$ cat src/rtl/if_id_queue.sv
// IF/ID pipeline queue: circular buffer of {pc, instr} with RV32I field/immediate decode of the head entry.
// Latency: push to out_valid 1 cycle; with IF_ID_QUEUE_BYPASS_EN an empty queue forwards the input in the same cycle.
// Backpressure: in_ready = not full or decode popping this cycle; flush empties the queue at the next edge.
module if_id_queue #(
  parameter int DEPTH = 2,
  parameter int XLEN  = 32
) (
  input  logic                     clk,
  input  logic                     rst,
  input  logic                     flush,
  input  logic                     in_valid,
  output logic                     in_ready,
  input  logic [XLEN-1:0]          pc_in,
  input  logic [XLEN-1:0]          imem_rdata,
  output logic                     out_valid,
  input  logic                     out_ready,
  output logic [XLEN-1:0]          pc_out,
  output logic [XLEN-1:0]          imem_rdata_out,
  output logic [6:0]               opcode,
  output logic [2:0]               funct3,
  output logic [6:0]               funct7,
  output logic [4:0]               rs1,
  output logic [4:0]               rs2,
  output logic [4:0]               rd,
  output logic [31:0]              i_imm,
  output logic [31:0]              s_imm,
  output logic [31:0]              b_imm,
  output logic [31:0]              u_imm,
  output logic [31:0]              j_imm,
  output logic [$clog2(DEPTH):0]   count
);

  localparam int PW = $clog2(DEPTH);
  localparam int CW = $clog2(DEPTH) + 1;
  localparam logic [XLEN-1:0] NOP = XLEN'(32'h0000_0013);

  logic [XLEN-1:0] pc_mem  [DEPTH];
  logic [XLEN-1:0] ins_mem [DEPTH];
  logic [PW-1:0]   rd_ptr;
  logic [PW-1:0]   wr_ptr;
  logic [CW-1:0]   cnt;

  logic empty;
  logic full;
  logic byp;
  logic push;
  logic pop;
  logic wr_en;
  logic rd_en;
  logic [31:0] iw;

  function automatic logic [PW-1:0] ptr_inc(input logic [PW-1:0] p);
    return (p == PW'(DEPTH - 1)) ? '0 : p + PW'(1);
  endfunction

  assign empty = (cnt == '0);
  assign full  = (cnt == CW'(DEPTH));

`ifdef IF_ID_QUEUE_BYPASS_EN
  // Forward the fetch stage straight to decode when nothing is queued; a redirect or reset kills it.
  assign byp = empty && in_valid && !flush && rst;
`else
  assign byp = 1'b0;
`endif

  assign out_valid = !empty || byp;
  assign in_ready  = !full || out_ready;
  assign push      = in_valid && in_ready;
  assign pop       = out_valid && out_ready;
  // A bypassed entry taken by decode never touches storage.
  assign wr_en     = push && !(byp && out_ready) && !flush;
  assign rd_en     = pop && !empty && !flush;
  assign count     = cnt;

  // Head mux: stored entry, else bypassed input, else NOP with PC 0.
  always_comb begin
    pc_out         = '0;
    imem_rdata_out = NOP;
    if (!empty) begin
      pc_out         = pc_mem[rd_ptr];
      imem_rdata_out = ins_mem[rd_ptr];
    end else if (byp) begin
      pc_out         = pc_in;
      imem_rdata_out = imem_rdata;
    end
  end

  // RV32I field and immediate extraction from the head instruction word.
  always_comb begin
    iw     = imem_rdata_out[31:0];
    opcode = iw[6:0];
    rd     = iw[11:7];
    funct3 = iw[14:12];
    rs1    = iw[19:15];
    rs2    = iw[24:20];
    funct7 = iw[31:25];
    i_imm  = {{20{iw[31]}}, iw[31:20]};
    s_imm  = {{20{iw[31]}}, iw[31:25], iw[11:7]};
    b_imm  = {{19{iw[31]}}, iw[31], iw[7], iw[30:25], iw[11:8], 1'b0};
    u_imm  = {iw[31:12], 12'h000};
    j_imm  = {{11{iw[31]}}, iw[31], iw[19:12], iw[20], iw[30:21], 1'b0};
  end

  // Pointer and occupancy bookkeeping; flush overrides any push or pop.
  always_ff @(posedge clk or negedge rst) begin
    if (!rst) begin
      rd_ptr <= '0;
      wr_ptr <= '0;
      cnt    <= '0;
    end else if (flush) begin
      rd_ptr <= '0;
      wr_ptr <= '0;
      cnt    <= '0;
    end else begin
      if (wr_en) wr_ptr <= ptr_inc(wr_ptr);
      if (rd_en) rd_ptr <= ptr_inc(rd_ptr);
      case ({wr_en, rd_en})
        2'b10:   cnt <= cnt + CW'(1);
        2'b01:   cnt <= cnt - CW'(1);
        default: cnt <= cnt;
      endcase
    end
  end

  // Entry storage; cleared on reset, written at the write pointer on an accepted push.
  always_ff @(posedge clk or negedge rst) begin
    if (!rst) begin
      for (int i = 0; i < DEPTH; i++) begin
        pc_mem[i]  <= '0;
        ins_mem[i] <= '0;
      end
    end else if (wr_en) begin
      pc_mem[wr_ptr]  <= pc_in;
      ins_mem[wr_ptr] <= imem_rdata;
    end
  end

endmodule

$ cat config.mk
export PLATFORM = asap7
export DESIGN_NAME = if_id_queue
export DESIGN_NICKNAME = d
export VERILOG_FILES = /design/src/rtl/if_id_queue.sv
export SDC_FILE = /design/constraint.sdc
export NUM_CORES = 1
export LEC_CHECK = 0
export ABC_AREA = 1
export BUFFER_PORTS_ARGS = -buffer_cell BUFx2_ASAP7_75t_R
export CELL_PAD_IN_SITES_DETAIL_PLACEMENT = 1
export CELL_PAD_IN_SITES_GLOBAL_PLACEMENT = 2
export CORE_ASPECT_RATIO = 0.9
export CORE_UTILIZATION = 32
export CORNER = TC
export CTS_CLUSTER_DIAMETER = 5
export DETAILED_ROUTE_END_ITERATION = 16
export GPL_TIMING_DRIVEN = 0
export PLACE_DENSITY = 0.93
export SLEW_MARGIN = 20
export SYNTH_ARGS = -nofsm -noshare
export SYNTH_HDL_FRONTEND = slang
export SYNTH_SLANG_ARGS = --single-unit
$ cat constraint.sdc
# times in ps, capacitances in fF
create_clock -name clk -period 443 [get_ports clk]
set_input_delay 0 -clock clk [delete_from_list [all_inputs] [get_ports clk]]
set_output_delay 0 -clock clk [all_outputs]
set_load 0.5 [all_outputs]
$ cat asap7_excerpts/config.mk
# From asap7/config.mk (excerpt)
# A value set with ?= is a default, which the design's own settings replace.
export DONT_USE_CELLS          = *x1p*_ASAP7* *xp*_ASAP7*
export DONT_USE_CELLS          += SDF* ICG*
export PLACE_DENSITY ?= 0.60
export MIN_ROUTING_LAYER       ?= M2
export MIN_CLK_ROUTING_LAYER   ?= M4
export MAX_ROUTING_LAYER       ?= M7
$ cat asap7_excerpts/tech.lef
# From asap7/lef/asap7_tech_1x_201209.lef (excerpt)
LAYER M1
  TYPE ROUTING ;
  DIRECTION VERTICAL ;
  PITCH 0.036 ;
  WIDTH 0.018 ;
END M1
LAYER M2
  TYPE ROUTING ;
  DIRECTION HORIZONTAL ;
  WIDTH 0.018 ;
  PITCH 0.045 0.036 ;
END M2
LAYER M3
  TYPE ROUTING ;
  DIRECTION VERTICAL ;
  PITCH 0.036 ;
  WIDTH 0.018 ;
END M3
LAYER M4
  TYPE ROUTING ;
  DIRECTION HORIZONTAL ;
  PITCH 0.048 ;
  WIDTH 0.024 ;
END M4
LAYER M5
  TYPE ROUTING ;
  DIRECTION VERTICAL ;
  PITCH 0.048 ;
  WIDTH 0.024 ;
END M5
LAYER M6
  TYPE ROUTING ;
  DIRECTION HORIZONTAL ;
  PITCH 0.064 ;
  WIDTH 0.032 ;
END M6
LAYER M7
  TYPE ROUTING ;
  DIRECTION VERTICAL ;
  PITCH 0.064 ;
  WIDTH 0.032 ;
  TYPE ROUTING ;
  DIRECTION VERTICAL ;
END M7
# From asap7/lef/asap7sc7p5t_28_R_1x_220121a.lef (excerpt)
SITE asap7sc7p5t
  CLASS CORE ;
  SIZE 0.054 BY 0.270 ;
END asap7sc7p5t
$ cat asap7_excerpts/setRC.tcl
# From asap7/setRC.tcl (excerpt)
# Resistance in kohm and capacitance in fF, per um of wire. Final timing uses extracted values instead.
set_layer_rc -layer M2 -resistance 4.62311E-02 -capacitance 1.84542E-01
set_layer_rc -layer M3 -resistance 3.63251E-02 -capacitance 1.53955E-01
set_layer_rc -layer M4 -resistance 2.03083E-02 -capacitance 1.89434E-01
set_layer_rc -layer M5 -resistance 1.93005E-02 -capacitance 1.71593E-01
set_layer_rc -layer M6 -resistance 1.18619E-02 -capacitance 1.76146E-01
set_layer_rc -layer M7 -resistance 1.25311E-02 -capacitance 1.47030E-01
set_wire_rc -signal -resistance 3.23151E-02 -capacitance 1.73323E-01
set_wire_rc -clock -resistance 5.13971E-02 -capacitance 1.44549E-01
$ cat asap7_excerpts/cells.lib
/* Parts of the Liberty data used for synthesis and timing (excerpt, values as in the source).
   Cells: for some kinds of gate, the type with the most instances after synthesis of the first run.
   Some cells of the worst setup path after layout of the first run are included. Delay tables are
   given for some arcs of that path. All files have the units and conditions of the first. Other
   cells, attributes and tables are omitted. */
/* asap7/lib/NLDM/asap7sc7p5t_AO_RVT_TT_nldm_211120.lib.gz */
library (asap7sc7p5t_AO_RVT_TT_nldm_211120) {
  delay_model : table_lookup;
  capacitive_load_unit (1,ff);
  leakage_power_unit : "1pW";
  time_unit : "1ps";
  voltage_unit : "1V";
  input_threshold_pct_fall : 50;
  input_threshold_pct_rise : 50;
  nom_temperature : 25;
  nom_voltage : 0.7;
  output_threshold_pct_fall : 50;
  output_threshold_pct_rise : 50;
  slew_lower_threshold_pct_fall : 10;
  slew_lower_threshold_pct_rise : 10;
  slew_upper_threshold_pct_fall : 90;
  slew_upper_threshold_pct_rise : 90;
  operating_conditions (PVT_0P7V_25C) {
    process : 1;
    temperature : 25;
    voltage : 0.7;
  }
  cell (AOI21x1_ASAP7_75t_R) {
    area : 0.11664;
    leakage_power () {
      value : 126.959;
    }
    pin (Y) {
      direction : output;
      function : "(!A1 * !B) + (!A2 * !B)";
    }
    pin (A1) {
      direction : input;
      capacitance : 1.11252;
      rise_capacitance : 1.09883;
      fall_capacitance : 1.11252;
    }
    pin (A2) {
      direction : input;
      capacitance : 0.963289;
      rise_capacitance : 0.963289;
      fall_capacitance : 0.962465;
    }
    pin (B) {
      direction : input;
      capacitance : 1.13437;
      rise_capacitance : 1.13437;
      fall_capacitance : 1.1324;
    }
  }
}
/* asap7/lib/NLDM/asap7sc7p5t_INVBUF_RVT_TT_nldm_220122.lib.gz */
library (asap7sc7p5t_INVBUF_RVT_TT_nldm_211120) {
  lu_table_template (delay_template_7x7_x1) {
    variable_1 : input_net_transition;
    variable_2 : total_output_net_capacitance;
  }
  cell (BUFx2_ASAP7_75t_R) {
    area : 0.0729;
    leakage_power () {
      value : 136.426;
    }
    pin (Y) {
      direction : output;
      function : "A";
      timing () {
        related_pin : "A";
        timing_sense : positive_unate;
        timing_type : combinational;
        cell_rise (delay_template_7x7_x1) {
          index_1 ("5, 10, 20, 40, 80, 160, 320");
          index_2 ("1.44, 2.88, 5.76, 11.52, 23.04, 46.08, 92.16");
          values ( \
            "17.1391, 20.4947, 26.5415, 38.1179, 60.9729, 106.576, 197.685", \
            "18.9382, 22.2233, 28.3809, 39.8884, 62.7182, 108.327, 199.436", \
            "22.2077, 25.515, 31.5351, 43.0399, 65.9169, 111.526, 202.637", \
            "27.6291, 31.04, 37.1229, 48.6769, 71.4952, 117.088, 208.215", \
            "34.9755, 38.488, 44.615, 56.2311, 79.1033, 124.755, 215.846", \
            "44.65, 48.4698, 54.6971, 66.3408, 89.2373, 135.164, 226.117", \
            "56.8816, 61.3067, 67.9985, 79.7046, 102.412, 148.057, 239.265" \
          );
        }
      }
    }
    pin (A) {
      direction : input;
      capacitance : 0.534279;
      rise_capacitance : 0.534279;
      fall_capacitance : 0.53423;
    }
  }
}
/* asap7/lib/NLDM/asap7sc7p5t_OA_RVT_TT_nldm_211120.lib.gz */
library (asap7sc7p5t_OA_RVT_TT_nldm_211120) {
  cell (OAI21x1_ASAP7_75t_R) {
    area : 0.11664;
    leakage_power () {
      value : 140.085;
    }
    pin (Y) {
      direction : output;
      function : "(!A1 * !A2) + (!B)";
    }
    pin (A1) {
      direction : input;
      capacitance : 1.1124;
      rise_capacitance : 1.1124;
      fall_capacitance : 1.09705;
    }
    pin (A2) {
      direction : input;
      capacitance : 0.952497;
      rise_capacitance : 0.952497;
      fall_capacitance : 0.952422;
    }
    pin (B) {
      direction : input;
      capacitance : 1.25069;
      rise_capacitance : 1.24855;
      fall_capacitance : 1.25069;
    }
  }
}
/* asap7/lib/NLDM/asap7sc7p5t_SEQ_RVT_TT_nldm_220123.lib */
library (asap7sc7p5t_SEQ_RVT_TT_nldm_220123) {
  lu_table_template (delay_template_7x7) {
    variable_1 : input_net_transition;
    variable_2 : total_output_net_capacitance;
  }
  cell (DFFASRHQNx1_ASAP7_75t_R) {
    area : 0.37908;
    leakage_power () {
      value : 288.555;
    }
    pin (QN) {
      direction : output;
      function : "IQN";
      timing () {
        related_pin : "CLK";
        timing_sense : non_unate;
        timing_type : rising_edge;
        cell_fall (delay_template_7x7) {
          index_1 ("5, 10, 20, 40, 80, 160, 320");
          index_2 ("0.72, 1.44, 2.88, 5.76, 11.52, 23.04, 46.08");
          values ( \
            "52.3163, 58.133, 67.2161, 80.6453, 102.26, 141.037, 216.121", \
            "54.0278, 59.8579, 68.9454, 82.3745, 103.994, 142.767, 217.848", \
            "57.3852, 63.2169, 72.3062, 85.7377, 107.359, 146.133, 221.215", \
            "63.0432, 68.8819, 77.9739, 91.4094, 113.046, 151.79, 226.828", \
            "71.2421, 77.1001, 86.1947, 99.6339, 121.274, 160.028, 235.072", \
            "82.509, 88.3227, 97.4044, 110.844, 132.466, 171.227, 246.26", \
            "97.6352, 103.419, 112.47, 125.896, 147.549, 186.348, 261.403" \
          );
        }
      }
    }
    pin (CLK) {
      direction : input;
      capacitance : 0.462899;
      rise_capacitance : 0.462899;
      fall_capacitance : 0.461096;
    }
    pin (D) {
      direction : input;
      capacitance : 0.561679;
      rise_capacitance : 0.561679;
      fall_capacitance : 0.558755;
    }
    pin (RESETN) {
      direction : input;
      capacitance : 0.73979;
      rise_capacitance : 0.73979;
      fall_capacitance : 0.737324;
    }
    pin (SETN) {
      direction : input;
      capacitance : 1.07945;
      rise_capacitance : 1.07724;
      fall_capacitance : 1.07945;
    }
    ff (IQN,IQNN) {
      clear : "!SETN";
      clocked_on : "CLK";
      next_state : "!D";
      preset : "!RESETN";
    }
  }
}
/* asap7/lib/NLDM/asap7sc7p5t_SIMPLE_RVT_TT_nldm_211120.lib.gz */
library (asap7sc7p5t_SIMPLE_RVT_TT_nldm_211120) {
  cell (NAND2x1_ASAP7_75t_R) {
    area : 0.08748;
    leakage_power () {
      value : 91.2355;
    }
    pin (Y) {
      direction : output;
      function : "(!A) + (!B)";
    }
    pin (A) {
      direction : input;
      capacitance : 0.990183;
      rise_capacitance : 0.990183;
      fall_capacitance : 0.953971;
    }
    pin (B) {
      direction : input;
      capacitance : 0.990331;
      rise_capacitance : 0.988843;
      fall_capacitance : 0.990331;
    }
  }
}
# Word level (Yosys, flattened, before mapping)
# Cells that the tools add are included.
[word_totals]
register_bits = 132
latchBits = 0
mem_bits_rw = 0
romBits = 0
elab_cells = 53
memories = 0
[classes]
addsub = 4
n_mul = 0
div = 0
magnitude_cmp = 3
eq_ne = 3
shift = 0
muxes = 20
n_bitwise = 2
reduce_logical = 14
[op_table]
columns = ["cell", "n"]
rows = [
  ["32-bit two-way mux", 9],
  ["64-bit bitwise mux", 2],
  ["32-bit demux with 1-bit select", 1],
  ["1-bit logical AND", 6],
  ["1-bit two-way mux", 6],
  ["2-bit == test (second input constant)", 2],
  ["2-bit >= comparator (second input constant)", 2],
  ["1-bit NOT with 2-bit output", 2],
  ["2-bit case mux with 2 select lines", 1],
  ["2-bit nonzero test", 2],
  ["1-bit logical NOT", 3],
  ["3-bit nonzero test", 1],
  ["1-bit adder (second input constant)", 2],
  ["2-bit by 1-bit adder with 2-bit output (second input constant)", 1],
  ["2-bit by 1-bit == test with 1-bit output (second input constant)", 1],
  ["2-bit logical NOT", 1],
  ["2-bit by 1-bit less-than comparator with 1-bit output (second input constant)", 1],
  ["2-bit two-way mux", 1],
  ["2-bit by 1-bit subtractor with 2-bit output (second input constant)", 1],
  ["1-bit logical OR", 1],
]

# Depth between registers and ports, before layout
# Gate-level depths: netlist of the first run.
[depth]
depth_word = 8
ltp_mapped = 9
mapped_depth_nobuf = 6

# Worst setup path before layout of the first run
# OpenSTA, ideal clock, no wires.
[synth_path]
path_type = "register -> output"
startpoint = "register cnt[0], in the netlist count[0]"
endpoint = "output port b_imm[13]"
arrival_time_ps = 387.7
setup_slack_ps = 55.3
stages_incl_launch_ff = 7
path_cell_list = "DFFASRHQNx1 > BUFx12f > AND2x2 > BUFx3 > AO21x1 > AOI21x1 > BUFx2"
[synth_via]
elab_chain_cells = 2
[synth_rtl]
columns = ["element", "line_no", "text"]
rows = [
  ["start: declaration", "41", "logic [CW-1:0] cnt;"],
  ["start signal: assignment", "118", "2'b10: cnt <= cnt + CW'(1);"],
  ["start signal: assignment", "119", "2'b01: cnt <= cnt - CW'(1);"],
  ["start signal: assignment", "120", "default: cnt <= cnt;"],
  ["2-bit logical NOT", "56", "assign empty = (cnt == '0);"],
  ["32-bit two-way mux", "79", "if (!empty) begin"],
  ["end: declaration", "27", "output logic [31:0] b_imm,"],
]
# No other way between the ends.

# Worst setup path after layout of the first run
[layout_path]
startpoint = "register rd_ptr"
endpoint = "output port i_imm[26]"
[layout_via]
elab_chain_cells = 5
[layout_rtl]
columns = ["element", "line_no", "text"]
rows = [
  ["start: declaration", "39", "logic [PW-1:0] rd_ptr;"],
  ["start signal: assignment", "116", "if (rd_en) rd_ptr <= ptr_inc(rd_ptr);"],
  ["1-bit NOT with 2-bit output (not written as such)", "81", "imem_rdata_out = ins_mem[rd_ptr];"],
  ["32-bit two-way mux (not written as such) (3 in series)", "81", ""],
  ["32-bit two-way mux", "79", ""],
  ["end: declaration", "25", "output logic [31:0] i_imm,"],
]
# No other way between the ends. The select of a mux whose other input is x is not followed.

# The excerpt's cells in the synthesized netlist of the first run
[synth_cells_by_type]
columns = ["cell_type", "n", "total_area_um2"]
rows = [
  ["BUFx2", 212, 15.455],
  ["OAI21x1", 136, 15.863],
  ["DFFASRHQNx1", 132, 50.039],
  ["NAND2x1", 117, 10.235],
  ["AOI21x1", 64, 7.465],
  ["types not in the excerpt (23)", 142, 16.607],
  ["total", 803, 115.663],
]

# Worst setup path after layout of the first run, arc by arc
# Loads are pin plus wire capacitance. Wire resistance can move a delay away from a plain table lookup.
[layout_launch]
path_type = "register -> output"
launch_clock_arrival_ps = 83.0
[layout_arcs]
columns = ["cell_type", "arc", "edge_in_out", "wire_delay_in_ps", "in_slew_ps", "output_load_fF", "cell_delay_ps"]
rows = [
  ["DFFASRHQNx1", "CLK -> QN", "rise -> fall", 0.0, 15.0, 2.10, 65.7],
  ["BUFx2", "A -> Y", "fall -> fall", 0.1, 33.2, 11.79, 45.4],
  ["BUFx2", "A -> Y", "fall -> fall", 1.7, 47.6, 15.30, 54.3],
  ["AOI21x1", "A2 -> Y", "fall -> rise", 0.7, 61.2, 4.88, 40.0],
  ["BUFx6f", "A -> Y", "rise -> rise", 1.0, 56.9, 8.27, 31.5],
  ["BUFx6f", "A -> Y", "rise -> rise", 1.7, 19.2, 12.83, 26.3],
  ["BUFx6f", "A -> Y", "rise -> rise", 1.8, 24.8, 10.57, 26.2],
  ["BUFx2", "A -> Y", "rise -> rise", 1.9, 22.0, 0.78, 21.2],
  ["BUFx2", "A -> Y", "rise -> rise", 0.1, 8.1, 0.93, 17.0],
]
[layout_capture]
arrival_time_ps = 419.8
t_required_ps = 443.0
setup_slack_ps = 23.2

==> run_results.csv, run 1 <==
group,metric,value,unit
clocking,clk_pin_slew_worst_paths,15,ps
route,vias_per_cell,5.903,
clocking,clkLatencyLatePin,83,ps
route,m3_length,2.081,mm
floorplan,start_util,0.3249,
floorplan,die_w,22.04,µm
yosys,synth_cells,803,
finish,multi_input_area,43.87,µm²
worst_setup_path,rrSetupSlack,129,ps
finish,drive_gt1_frac,0.6042,
route,wl_per_cell,2.149,µm
floorplan,rows,66,
power,peakVddDrop,2.582,mV
yosys,yosysUniqueCellTypes,28,
clocking,clockRootBuffer,"BUFx4",
yosys,synth_comb_area_leader,"compound AO/OA/AOI/OAI gates",
worst_setup_path,crit_slowest_cell,"DFFASRHQNx1",
grt,grt_pass1_wl,5.368,mm
power,clkPwrFrac,0.173,
power,p_leak,161.7,nW
clocking,cts_tree,"done",
grt,grt_usage,0.09463,
grt,grt_pass1_vias,10150,
sta,final_hold_viol_count,0,
route,vias,10860,
placement,numPortBuffers,314,
power,p_sw,0.0007182,W
placement,place_area,150.2,µm²
clocking,cts_buffers,17,
worst_setup_path,worstPathArrival,420,ps
power,pwr-share-comb,0.527,
placement,globalplace.congestion,0.5446,
floorplan,io_pins,329,
worst_setup_path,crit_top_cell,"BUFx2",
placement,post-dp-hpwl,2.358,mm
yosys,synth_compound_gate_area_share,0.2527,
yosys,ys_seq_area_frac,0.4326,
clocking,clockBufferDepth,2,
route,route.antenna.remaining_nets,0,
clocking,cts_resized,0,
sta,setup_violations,0,
yosys,synth_largest_area_cell,"DFFASRHQNx1",
job,drv_cap,0,
finish,seqCellArea,50.04,µm²
clocking,htree_levels,4,
yosys,synthXorXnorAreaFrac,0.001387,
finish,area_growth,60.32,%
finish,final_cells,1840,
grt,gr-total-overflow,0,
sta,report.final.slew_viol_count,0,
power,switching_share,0.3606,
worst_setup_path,crit_chain,"BUFx2 -> BUFx2 -> AOI21x1 -> BUFx6f -> BUFx6f -> BUFx6f -> BUFx2 -> BUFx2",
sta,finClkSkew,4.763,ps
route,wl_m2,1.365,mm
worst_hold_path,hp-class,"primary input to flip-flop",
clocking,cts.sinks,132,
floorplan,die_area,441.6,µm²
yosys,synthAdderAreaFrac,0,
yosys,synthSimpleGateAreaFrac,0.1252,
power,p_per_area,10740,nW/µm²
worst_setup_path,cp-end-kind,"primary output",
route,drtIter0Drc,172,
finish,most-common-layout-cells,"926 x BUFx2, 136 x OAI21x1, 132 x DFFASRHQNx1, 132 x TIEHIx1, 117 x NAND2x1",
sta,fin_crit,419.8,ps
route,drt-total-wl,3.954,mm
power,p_seq_frac,0.299,
sta,rsz0062_at_grt,"false",
worst_setup_path,slowest_delay,66,ps
finish,diodes,0,
worst_setup_path,critical_path.max_fanout,19,
grt,grt_max_degree,51,
finish,final_common_cell,"BUFx2",
yosys,synth_area_leaders,"DFFASRHQNx1 43%, OAI21x1 14%, BUFx2 13%, NAND2x1 8.8%, AOI21x1 6.5%",
route,drc,0,
power,p_int,0.001273,W
finish,fillers,2627,
outcome,status,"completed",
sta,min_period_over_period,0.9477,
floorplan,chipHeight,20.04,µm
worst_setup_path,startpoint_type,"flip-flop",
finish,final_nets,1765,
yosys,yosysTopAreaCellShare,0.4326,
placement,dp_cells,1399,
worst_setup_path,required,443,ps
worst_hold_path,min_path_cells,6,
finish,stdcell_area,185.4,µm²
yosys,synth_area,115.7,µm²
yosys,yosys_warnings,1,
worst_setup_path,reg2reg_depth,11,
route,drt_pass1_iterations,4,
sta,tns,0,ps
worst_setup_path,critPathKind,"flip-flop to primary output",
route,dr_wl_m4,361,µm
yosys,synth_seq_cells,132,
sta,max_freq,2382,MHz
yosys,syn_avg_cell_area,0.1440,µm²
sta,slew_headroom,0.4073,
floorplan,core,356.0,µm²
sta,tightest_slew,189.7,ps
==> cells in the mapped netlist <==
cell type    instances
AO21x1              62
AND2x2               1
AND2x4               1
INVx3                1
OAI21x1            136
XNOR2x2              1
OR3x1                3
NOR2x1              11
AOI21x1             64
BUFx4f              11
BUFx12f             14
BUFx6f               4
NOR3x1               1
TIELOx1              1
BUFx2              212
NAND2x1            117
DFFASRHQNx1        132
BUFx3                2
NAND2x2             16
INVx2                1
OA21x2               2
INVx8                1
INVx4                1
AO21x2               1
NOR2x2               2
INVx1                3
AOI211x1             1
TIEHIx1              1
==> routing by layer <==
metal  global-route usage  vias up  part of all wire
M2                 0.2061     5937              0.35
M5                0.02123        0             0.037
M1                      -     4078                 -
M7                      0        -                 0
M4                0.03285      169             0.091
M6                      0        0                 0
M3                 0.1995      678              0.53
==> critical path, delay by kind of cell (launching register included) <==
family / cells / cell delay [ps]
AOI/OAI and AO/OA: 1 / 40
buffers and inverters: 7 / 222
DFF: 1 / 66
==> sequential cells by signal, summed over array words and instances (netlist names) <==
signal and count:
ins_mem 64, pc_mem 64, count 2, rd_ptr 1, wr_ptr 1
==> power by group through the flow <==
stage	combinational, W	clock [W]	sequential [W]
floorplan	0.000560	0	0.000589
global placement	0.000899	0	0.000599
detailed placement	0.000908	0	0.000602
CTS	0.000991	0.000349	0.000594
global route	0.00110	0.000362	0.000604
finish	0.00105	0.000345	0.000596
==> cell families after synthesis <==
group	Yosys count
buffers and inverters	250
flip-flops	132
AND/OR/NAND/NOR	152
other	2
AO/OA/AOI/OAI	266
XOR/XNOR	1
==> cell type report <==
type                            count  area share
Tie cell                          146     0.03444
Clock inverter                     13    0.008806
Timing Repair Buffer              731      0.2939
Tap cell                          132     0.02076
Clock buffer                       18     0.01926
Inverter                            7    0.002673
Buffer                            242      0.1137
Sequential cell                   132      0.2699
Multi-Input combinational cell    419      0.2366
==> per-stage QoR <==
step / util / power (W) / setup WS, ps / hold WS [ps]
after floorplan: - / 0.001149 / 55.29 / -21.16
after global placement: 0.4176 / 0.001499 / -20.71 / 27.51
after detailed placement: 0.4219 / 0.001510 / 92.99 / 14.86
after CTS: 0.4955 / 0.001934 / 0.9623 / -61.32
after global routing: 0.5208 / 0.002070 / 5.494 / 1.942
final: 0.5208 / 0.001992 / 23.18 / 5.666
==> path summary, 6_finish.rpt <==
kind	startpoint	end
setup / recovery	rd_ptr$_DFFE_PN0P_	i_imm[26]
hold / removal	flush	rd_ptr$_DFFE_PN0P_
setup reg to reg	count[0]$_DFFE_PN0P_	ins_mem[50]$_DFFE_PN0P_
hold reg to reg	ins_mem[26]$_DFFE_PN0P_	ins_mem[26]$_DFFE_PN0P_
max in group asynchronous	rst	pc_mem[23]$_DFFE_PN0P_
min in group asynchronous	rst	ins_mem[53]$_DFFE_PN0P_
==> timing repair <==
| action | in CTS | in global routing |
|---|---|---|
| hold buffers | 288 | 113 |
| hold endpoints to repair | 264 | 43 |
| setup buffers | 0 | 10 |
| endpoints found under the setup margin | 0 | 17 |
(Power assumes the default switching activity.)
==> run 2: changes to the inputs <==
--- a/config.mk
+++ b/config.mk
@@ -10,12 +10,11 @@
 export CELL_PAD_IN_SITES_DETAIL_PLACEMENT = 1
 export CELL_PAD_IN_SITES_GLOBAL_PLACEMENT = 2
 export CORE_ASPECT_RATIO = 0.9
-export CORE_UTILIZATION = 32
+export CORE_UTILIZATION = 35
 export CORNER = TC
-export CTS_CLUSTER_DIAMETER = 5
 export DETAILED_ROUTE_END_ITERATION = 16
 export GPL_TIMING_DRIVEN = 0
-export PLACE_DENSITY = 0.93
+export PLACE_DENSITY = 0.95
 export SLEW_MARGIN = 20
 export SYNTH_ARGS = -nofsm -noshare
 export SYNTH_HDL_FRONTEND = slang
==> constraint.sdc (replaced) <==
# times in ps, capacitances in fF
create_clock -name clk -period 490 [get_ports clk]
set_input_delay 0 -clock clk [delete_from_list [all_inputs] [get_ports clk]]
set_output_delay 0 -clock clk [all_outputs]
set_load 0.5 [all_outputs]
==> run 2 against run 1 <==
Global-route usage rose by 1.0 points; combinational power down 11%; first-iteration DRC count is 9.3% higher; critical path depth increased by 3; final cell count decreased by 0.60%; total power decreased by 9.9%; flip-flop and latch count is the same; via count rose by 2.8%; sequential power fell by 9.1%; sequential share of layout area increased by 0.12 points.
==> run_results.csv, run 2 (synthesis gave the netlist of run 1 again) <==
group,metric,value,unit
outcome,status,"completed",
placement,dp_cells,1393,
worst_hold_path,hp-class,"primary input to asynchronous set/reset pin",
worst_setup_path,startpoint_type,"flip-flop",
worst_setup_path,worstPathArrival,467,ps
clocking,clockRootBuffer,"BUFx4",
finish,diodes,0,
route,drtIter0Drc,188,
route,vias_per_cell,6.104,
placement,post-dp-hpwl,2.331,mm
clocking,cts_tree,"done",
floorplan,core,325.2,µm²
worst_setup_path,crit_buf_inv,8,
sta,report.final.slew_viol_count,0,
sta,tightest_slew,190.3,ps
clocking,cts_buffers,17,
route,drc,0,
job,drv_cap,0,
power,p_per_area,9721,nW/µm²
worst_setup_path,required,490,ps
worst_setup_path,critPathKind,"flip-flop to primary output",
floorplan,start_util,0.3557,
sta,finClkSkew,6.297,ps
worst_setup_path,reg2reg_from,"count[0]$_DFFE_PN0P_",
route,wl_per_cell,2.174,µm
power,p_leak,160.6,nW
power,clkPwrFrac,0.176,
grt,grt_pass1_wl,5.474,mm
placement,numPortBuffers,314,
worst_setup_path,critical_path.max_fanout,19,
route,vias,11160,
worst_setup_path,slowest_delay,68,ps
worst_setup_path,reg2reg_depth,11,
finish,final_nets,1759,
grt,grt_pass1_vias,10120,
placement,globalplace.congestion,0.5500,
route,drt-total-wl,3.977,mm
worst_setup_path,r2r-end,"ins_mem[57]$_DFFE_PN0P_",
sta,tns,0,ps
grt,grt_max_degree,54,
clocking,clk_pin_slew_worst_paths,18,ps
floorplan,io_pins,329,
power,peakVddDrop,2.974,mV
clocking,htree_levels,4,
grt,gr-total-overflow,0,
floorplan,rows,63,
sta,min_period_over_period,0.9532,
finish,drive_gt1_frac,0.6031,
floorplan,chipHeight,19.25,µm
clocking,cts.sinks,132,
worst_setup_path,crit_chain,"BUFx12f -> AND2x2 -> BUFx3 -> AO21x1 -> AOI21x1 -> BUFx6f -> BUFx6f -> BUFx6f -> BUFx6f -> BUFx2 -> BUFx2",
route,drt_pass1_iterations,2,
finish,final_cells,1829,
worst_setup_path,crit_family,"buffers and inverters",
worst_setup_path,crit_slowest_cell,"DFFASRHQNx1",
grt,grt_usage,0.1048,
finish,final_common_cell,"BUFx2",
sta,setup_violations,0,
sta,fin_crit,467.1,ps
sta,slew_headroom,0.4055,
route,route.antenna.remaining_nets,0,
floorplan,die_w,21.16,µm
power,pwr-share-comb,0.522,
power,p_seq_frac,0.302,
sta,max_freq,2141,MHz
clocking,clkLatencyLatePin,85,ps
sta,rsz0062_at_grt,"false",
worst_setup_path,crit_top_cell,"BUFx6f",
sta,final_hold_viol_count,0,
finish,area_growth,59.59,%
worst_setup_path,cp-end-kind,"primary output",
power,switching_share,0.3624,
power,p_int,0.001144,W
clocking,clockBufferDepth,2,
finish,most-common-layout-cells,"928 x BUFx2, 136 x OAI21x1, 132 x DFFASRHQNx1, 132 x TIEHIx1, 117 x NAND2x1",
worst_setup_path,rrSetupSlack,176,ps
power,p_sw,0.0006502,W
floorplan,die_area,407.3,µm²
run 2: worst reg2reg max path, delay by kind of cell (launching register included):
family	cells	stage delay, ps
AND/OR/NAND/NOR	3	57
AO/OA/AOI/OAI	2	29
buffers and inverters	6	140
flip-flops	1	68
run 2: cell type report:
cell class | count | area [µm²]
Clock buffer | 19 | 3.645
Multi-Input combinational cell | 419 | 43.87
Clock inverter | 13 | 1.429
Inverter | 7 | 0.4957
Fill cell | 2538 | 140.6
Tap cell | 126 | 3.674
Tie cell | 146 | 6.386
Buffer | 243 | 21.17
Timing Repair Buffer | 724 | 53.87
Sequential cell | 132 | 50.04
run 2: layer usage:
layer | vias to the layer above | GRT usage | routed length [µm]
M2 | 6138 | 0.2337 | 1413
M6 | 0 | 0 | 0
M3 | 795 | 0.2155 | 2041
M1 | 4067 | - | -
M5 | 0 | 0.02581 | 140
M7 | - | 0 | 0
M4 | 164 | 0.03626 | 380
run 2: per-stage QoR:
step	hold WS, ps	power (W)	setup slack (ps)	cell area (µm²)	utilization
2_1_floorplan	-21.16	0.001039	102.3	122.0	-
3_3_place_gp	27.61	0.001353	22.00	148.5	0.4568
3_5_place_dp	14.92	0.001363	108.9	150.0	0.4614
4_1_cts	-61.12	0.001746	17.29	176.1	0.5416
5_1_grt	2.385	0.001861	2.991	184.6	0.5677
6_report	4.346	0.001794	22.95	184.6	0.5677
run 2: worst max path at each step:
stage	endpoint	depth (start not counted)	slack [ps]	startpoint
2_1_floorplan	b_imm[13]	6	102	count[0]$_DFFE_PN0P_
3_3_place_gp	i_imm[27]	7	22	count[0]$_DFFE_PN0P_
3_5_place_dp	i_imm[29]	11	109	count[0]$_DFFE_PN0P_
4_1_cts	i_imm[29]	11	17	count[0]$_DFFE_PN0P_
5_1_grt	j_imm[20]	11	3	count[0]$_DFFE_PN0P_
6_report	s_imm[11]	11	23	count[0]$_DFFE_PN0P_
run 2: repair_timing:
item                                   CTS  global route
setup buffers                            0             2
gates resized for setup                  0             0
hold buffers                           288           114
setup endpoints to repair                0            19
endpoints found under the hold margin  264            45
run 2: power by group through the flow:
stage | combinational, W | sequential [W] | clock, W
finish | 0.000937 | 0.000542 | 0.000315
global route | 0.000986 | 0.000547 | 0.000328
CTS | 0.000893 | 0.000537 | 0.000316
detailed placement | 0.000819 | 0.000544 | 0
global placement | 0.000811 | 0.000542 | 0
floorplan | 0.000507 | 0.000532 | 0
==> run 3: changes to the inputs <==
--- a/config.mk
+++ b/config.mk
@@ -10,11 +10,11 @@
 export CELL_PAD_IN_SITES_DETAIL_PLACEMENT = 1
 export CELL_PAD_IN_SITES_GLOBAL_PLACEMENT = 2
 export CORE_ASPECT_RATIO = 0.9
-export CORE_UTILIZATION = 35
+export CORE_UTILIZATION = 32
 export CORNER = TC
 export DETAILED_ROUTE_END_ITERATION = 16
 export GPL_TIMING_DRIVEN = 0
-export PLACE_DENSITY = 0.95
+export PLACE_DENSITY = 0.93
 export SLEW_MARGIN = 20
 export SYNTH_ARGS = -nofsm -noshare
 export SYNTH_HDL_FRONTEND = slang
==> constraint.sdc (replaced) <==
# times in ps, capacitances in fF
create_clock -name clk -period 470 [get_ports clk]
set_input_delay 0 -clock clk [delete_from_list [all_inputs] [get_ports clk]]
set_output_delay 0 -clock clk [all_outputs]
set_load 0.5 [all_outputs]
==> run 3 against run 2 <==
Die area increased by 8.4%; combinational power increased by 3.8%; total power is 3.7% higher; clock power up 3%; sequential share of layout area about the same; sequential power increased by 3.7%; critical path depth is 1 lower; first-iteration DRC count shrank 13%; critical path type unchanged; critical endpoint is now i_imm[26]; largest cell class unchanged; highest routed layer unchanged.
==> run_results.csv, run 3 (synthesis gave the netlist of run 1 again) <==
group,metric,value,unit
sta,finClkSkew,4.758,ps
power,p_leak,160.3,nW
worst_setup_path,startpoint_type,"flip-flop",
grt,grt_use_m2,0.2061,
sta,max_freq,2267,MHz
finish,final_cells,1831,
power,p_per_area,10080,nW/µm²
power,clkPwrFrac,0.175,
placement,post-dp-hpwl,2.358,mm
grt,grt_pass1_wl,5.368,mm
floorplan,core,356.0,µm²
sta,setup_violations,0,
clocking,cts.sinks,132,
clocking,clkLatencyLatePin,83,ps
grt,gr-total-overflow,0,
route,wl_per_cell,2.089,µm
sta,min_period_over_period,0.9387,
job,drv_cap,0,
route,vias,10750,
worst_setup_path,required,470,ps
floorplan,start_util,0.3249,
finish,fillers,2609,
route,vias_per_cell,5.868,
sta,rsz0062_at_grt,"false",
clocking,cts_buffers,17,
power,p_seq_frac,0.302,
power,power.total,0.001861,W
floorplan,die_area,441.6,µm²
worst_setup_path,cp-end-kind,"primary output",
power,switching_share,0.3602,
worst_setup_path,worstPathArrival,441,ps
outcome,status,"completed",
grt,busiest_layer,"M2",
sta,fin_crit,441.2,ps
placement,dp_cells,1399,
power,p_int,0.001191,W
finish,most-common-layout-cells,"926 x BUFx2, 136 x OAI21x1, 132 x DFFASRHQNx1, 132 x TIEHIx1, 117 x NAND2x1",
route,drc,0,
grt,grt_pass1_vias,10150,
finish,area_growth,59.64,%
finish,drive_gt1_frac,0.6021,
finish,diodes,0,
route,route.antenna.remaining_nets,0,
finish,final_nets,1756,
clocking,cts_tree,"done",
route,drtIter0Drc,163,
floorplan,die_w,22.04,µm
sta,final_hold_viol_count,0,
route,drt_pass1_iterations,4,
worst_setup_path,critPathKind,"flip-flop to primary output",
worst_setup_path,critical_path.max_fanout,19,
sta,slew_headroom,0.4313,
clocking,clockRootBuffer,"BUFx4",
sta,tightest_slew,182.0,ps
placement,numPortBuffers,314,
clocking,clockBufferDepth,2,
floorplan,chipHeight,20.04,µm
sta,report.final.slew_viol_count,0,
power,p_sw,0.0006704,W
finish,post-route-util,0.5186,
power,peakVddDrop,2.431,mV
floorplan,rows,66,
grt,m3_usage,0.1995,
floorplan,io_pins,329,
finish,final_common_cell,"BUFx2",
clocking,clk_pin_slew_worst_paths,15,ps
route,drt-total-wl,3.825,mm
worst_hold_path,hp-class,"primary input to flip-flop",
grt,grt_usage,0.09463,
sta,whs,4.511,ps
power,pwr-share-comb,0.523,
sta,tns,0,ps
clocking,htree_levels,4,
grt,grt_max_degree,51,
placement,globalplace.congestion,0.5446,
grt,grt_util_m4,0.03285,
run 3: final timing paths:
kind	startpoint	end	slack (ps)	cells past startpoint
max	count[0]$_DFFE_PN0P_	i_imm[26]	29	10
min	flush	rd_ptr$_DFFE_PN0P_	5	6
max reg2reg	count[0]$_DFFE_PN0P_	ins_mem[50]$_DFFE_PN0P_	157	11
min reg2reg	ins_mem[26]$_DFFE_PN0P_	ins_mem[26]$_DFFE_PN0P_	55	1
max in group asynchronous	rst	pc_mem[23]$_DFFE_PN0P_	314	6
min in group asynchronous	rst	ins_mem[53]$_DFFE_PN0P_	9	5
run 3: final cells by class:
cell class	instances	area, µm²	area share
multi-input cells	419	43.87	0.2376
well taps	132	3.849	0.02085
plain buffers	243	21.17	0.1147
flip-flops and latches	132	50.04	0.2710
repair buffers	721	53.63	0.2904
clock inverters	13	1.633	0.008844
clock buffers	18	3.572	0.01935
tie cells	146	6.386	0.03459
inverters	7	0.4957	0.002685
run 3: routing by layer:
metal / up-vias / wire length (µm) / part of all wire
M1: 4060 / - / -
M2: 5852 / 1358 / 0.36
M3: 654 / 1967 / 0.51
M4: 179 / 353 / 0.092
M5: 0 / 145 / 0.038
M6: 0 / 0 / 0
M7: - / 0 / 0
run 3: power groups by stage:
stage | clock network, W | logic, W | registers [W]
2_1_floorplan | 0 | 0.000528 | 0.000555
6_report | 0.000326 | 0.000973 | 0.000562
3_5_place_dp | 0 | 0.000855 | 0.000567
4_1_cts | 0.000329 | 0.000934 | 0.000560
3_3_place_gp | 0 | 0.000848 | 0.000565
5_1_grt | 0.000341 | 0.00102 | 0.000569
run 3: critical path: stages, from the launching register on:
cell         delay [ps]
DFFASRHQNx1          67
BUFx12f              27
AND2x2               27
BUFx3                34
AO21x1               30
AOI21x1              34
BUFx6f               36
BUFx6f               28
BUFx6f               26
BUFx2                21
BUFx2                17
run 3: through the flow:
step	cell area [µm²]	setup slack [ps]
floorplan	122.0	82.29
global placement	148.7	6.293
detailed placement	150.2	120.0
CTS	176.4	27.96
global route	184.6	10.54
finish	184.6	28.82
run 3: what timing repair did:
item,4_1_cts,5_1_grt
hold buffers,288,113
setup endpoints to repair,0,0
resized for setup,0,0
hold endpoints to repair,264,43
setup buffers,0,0
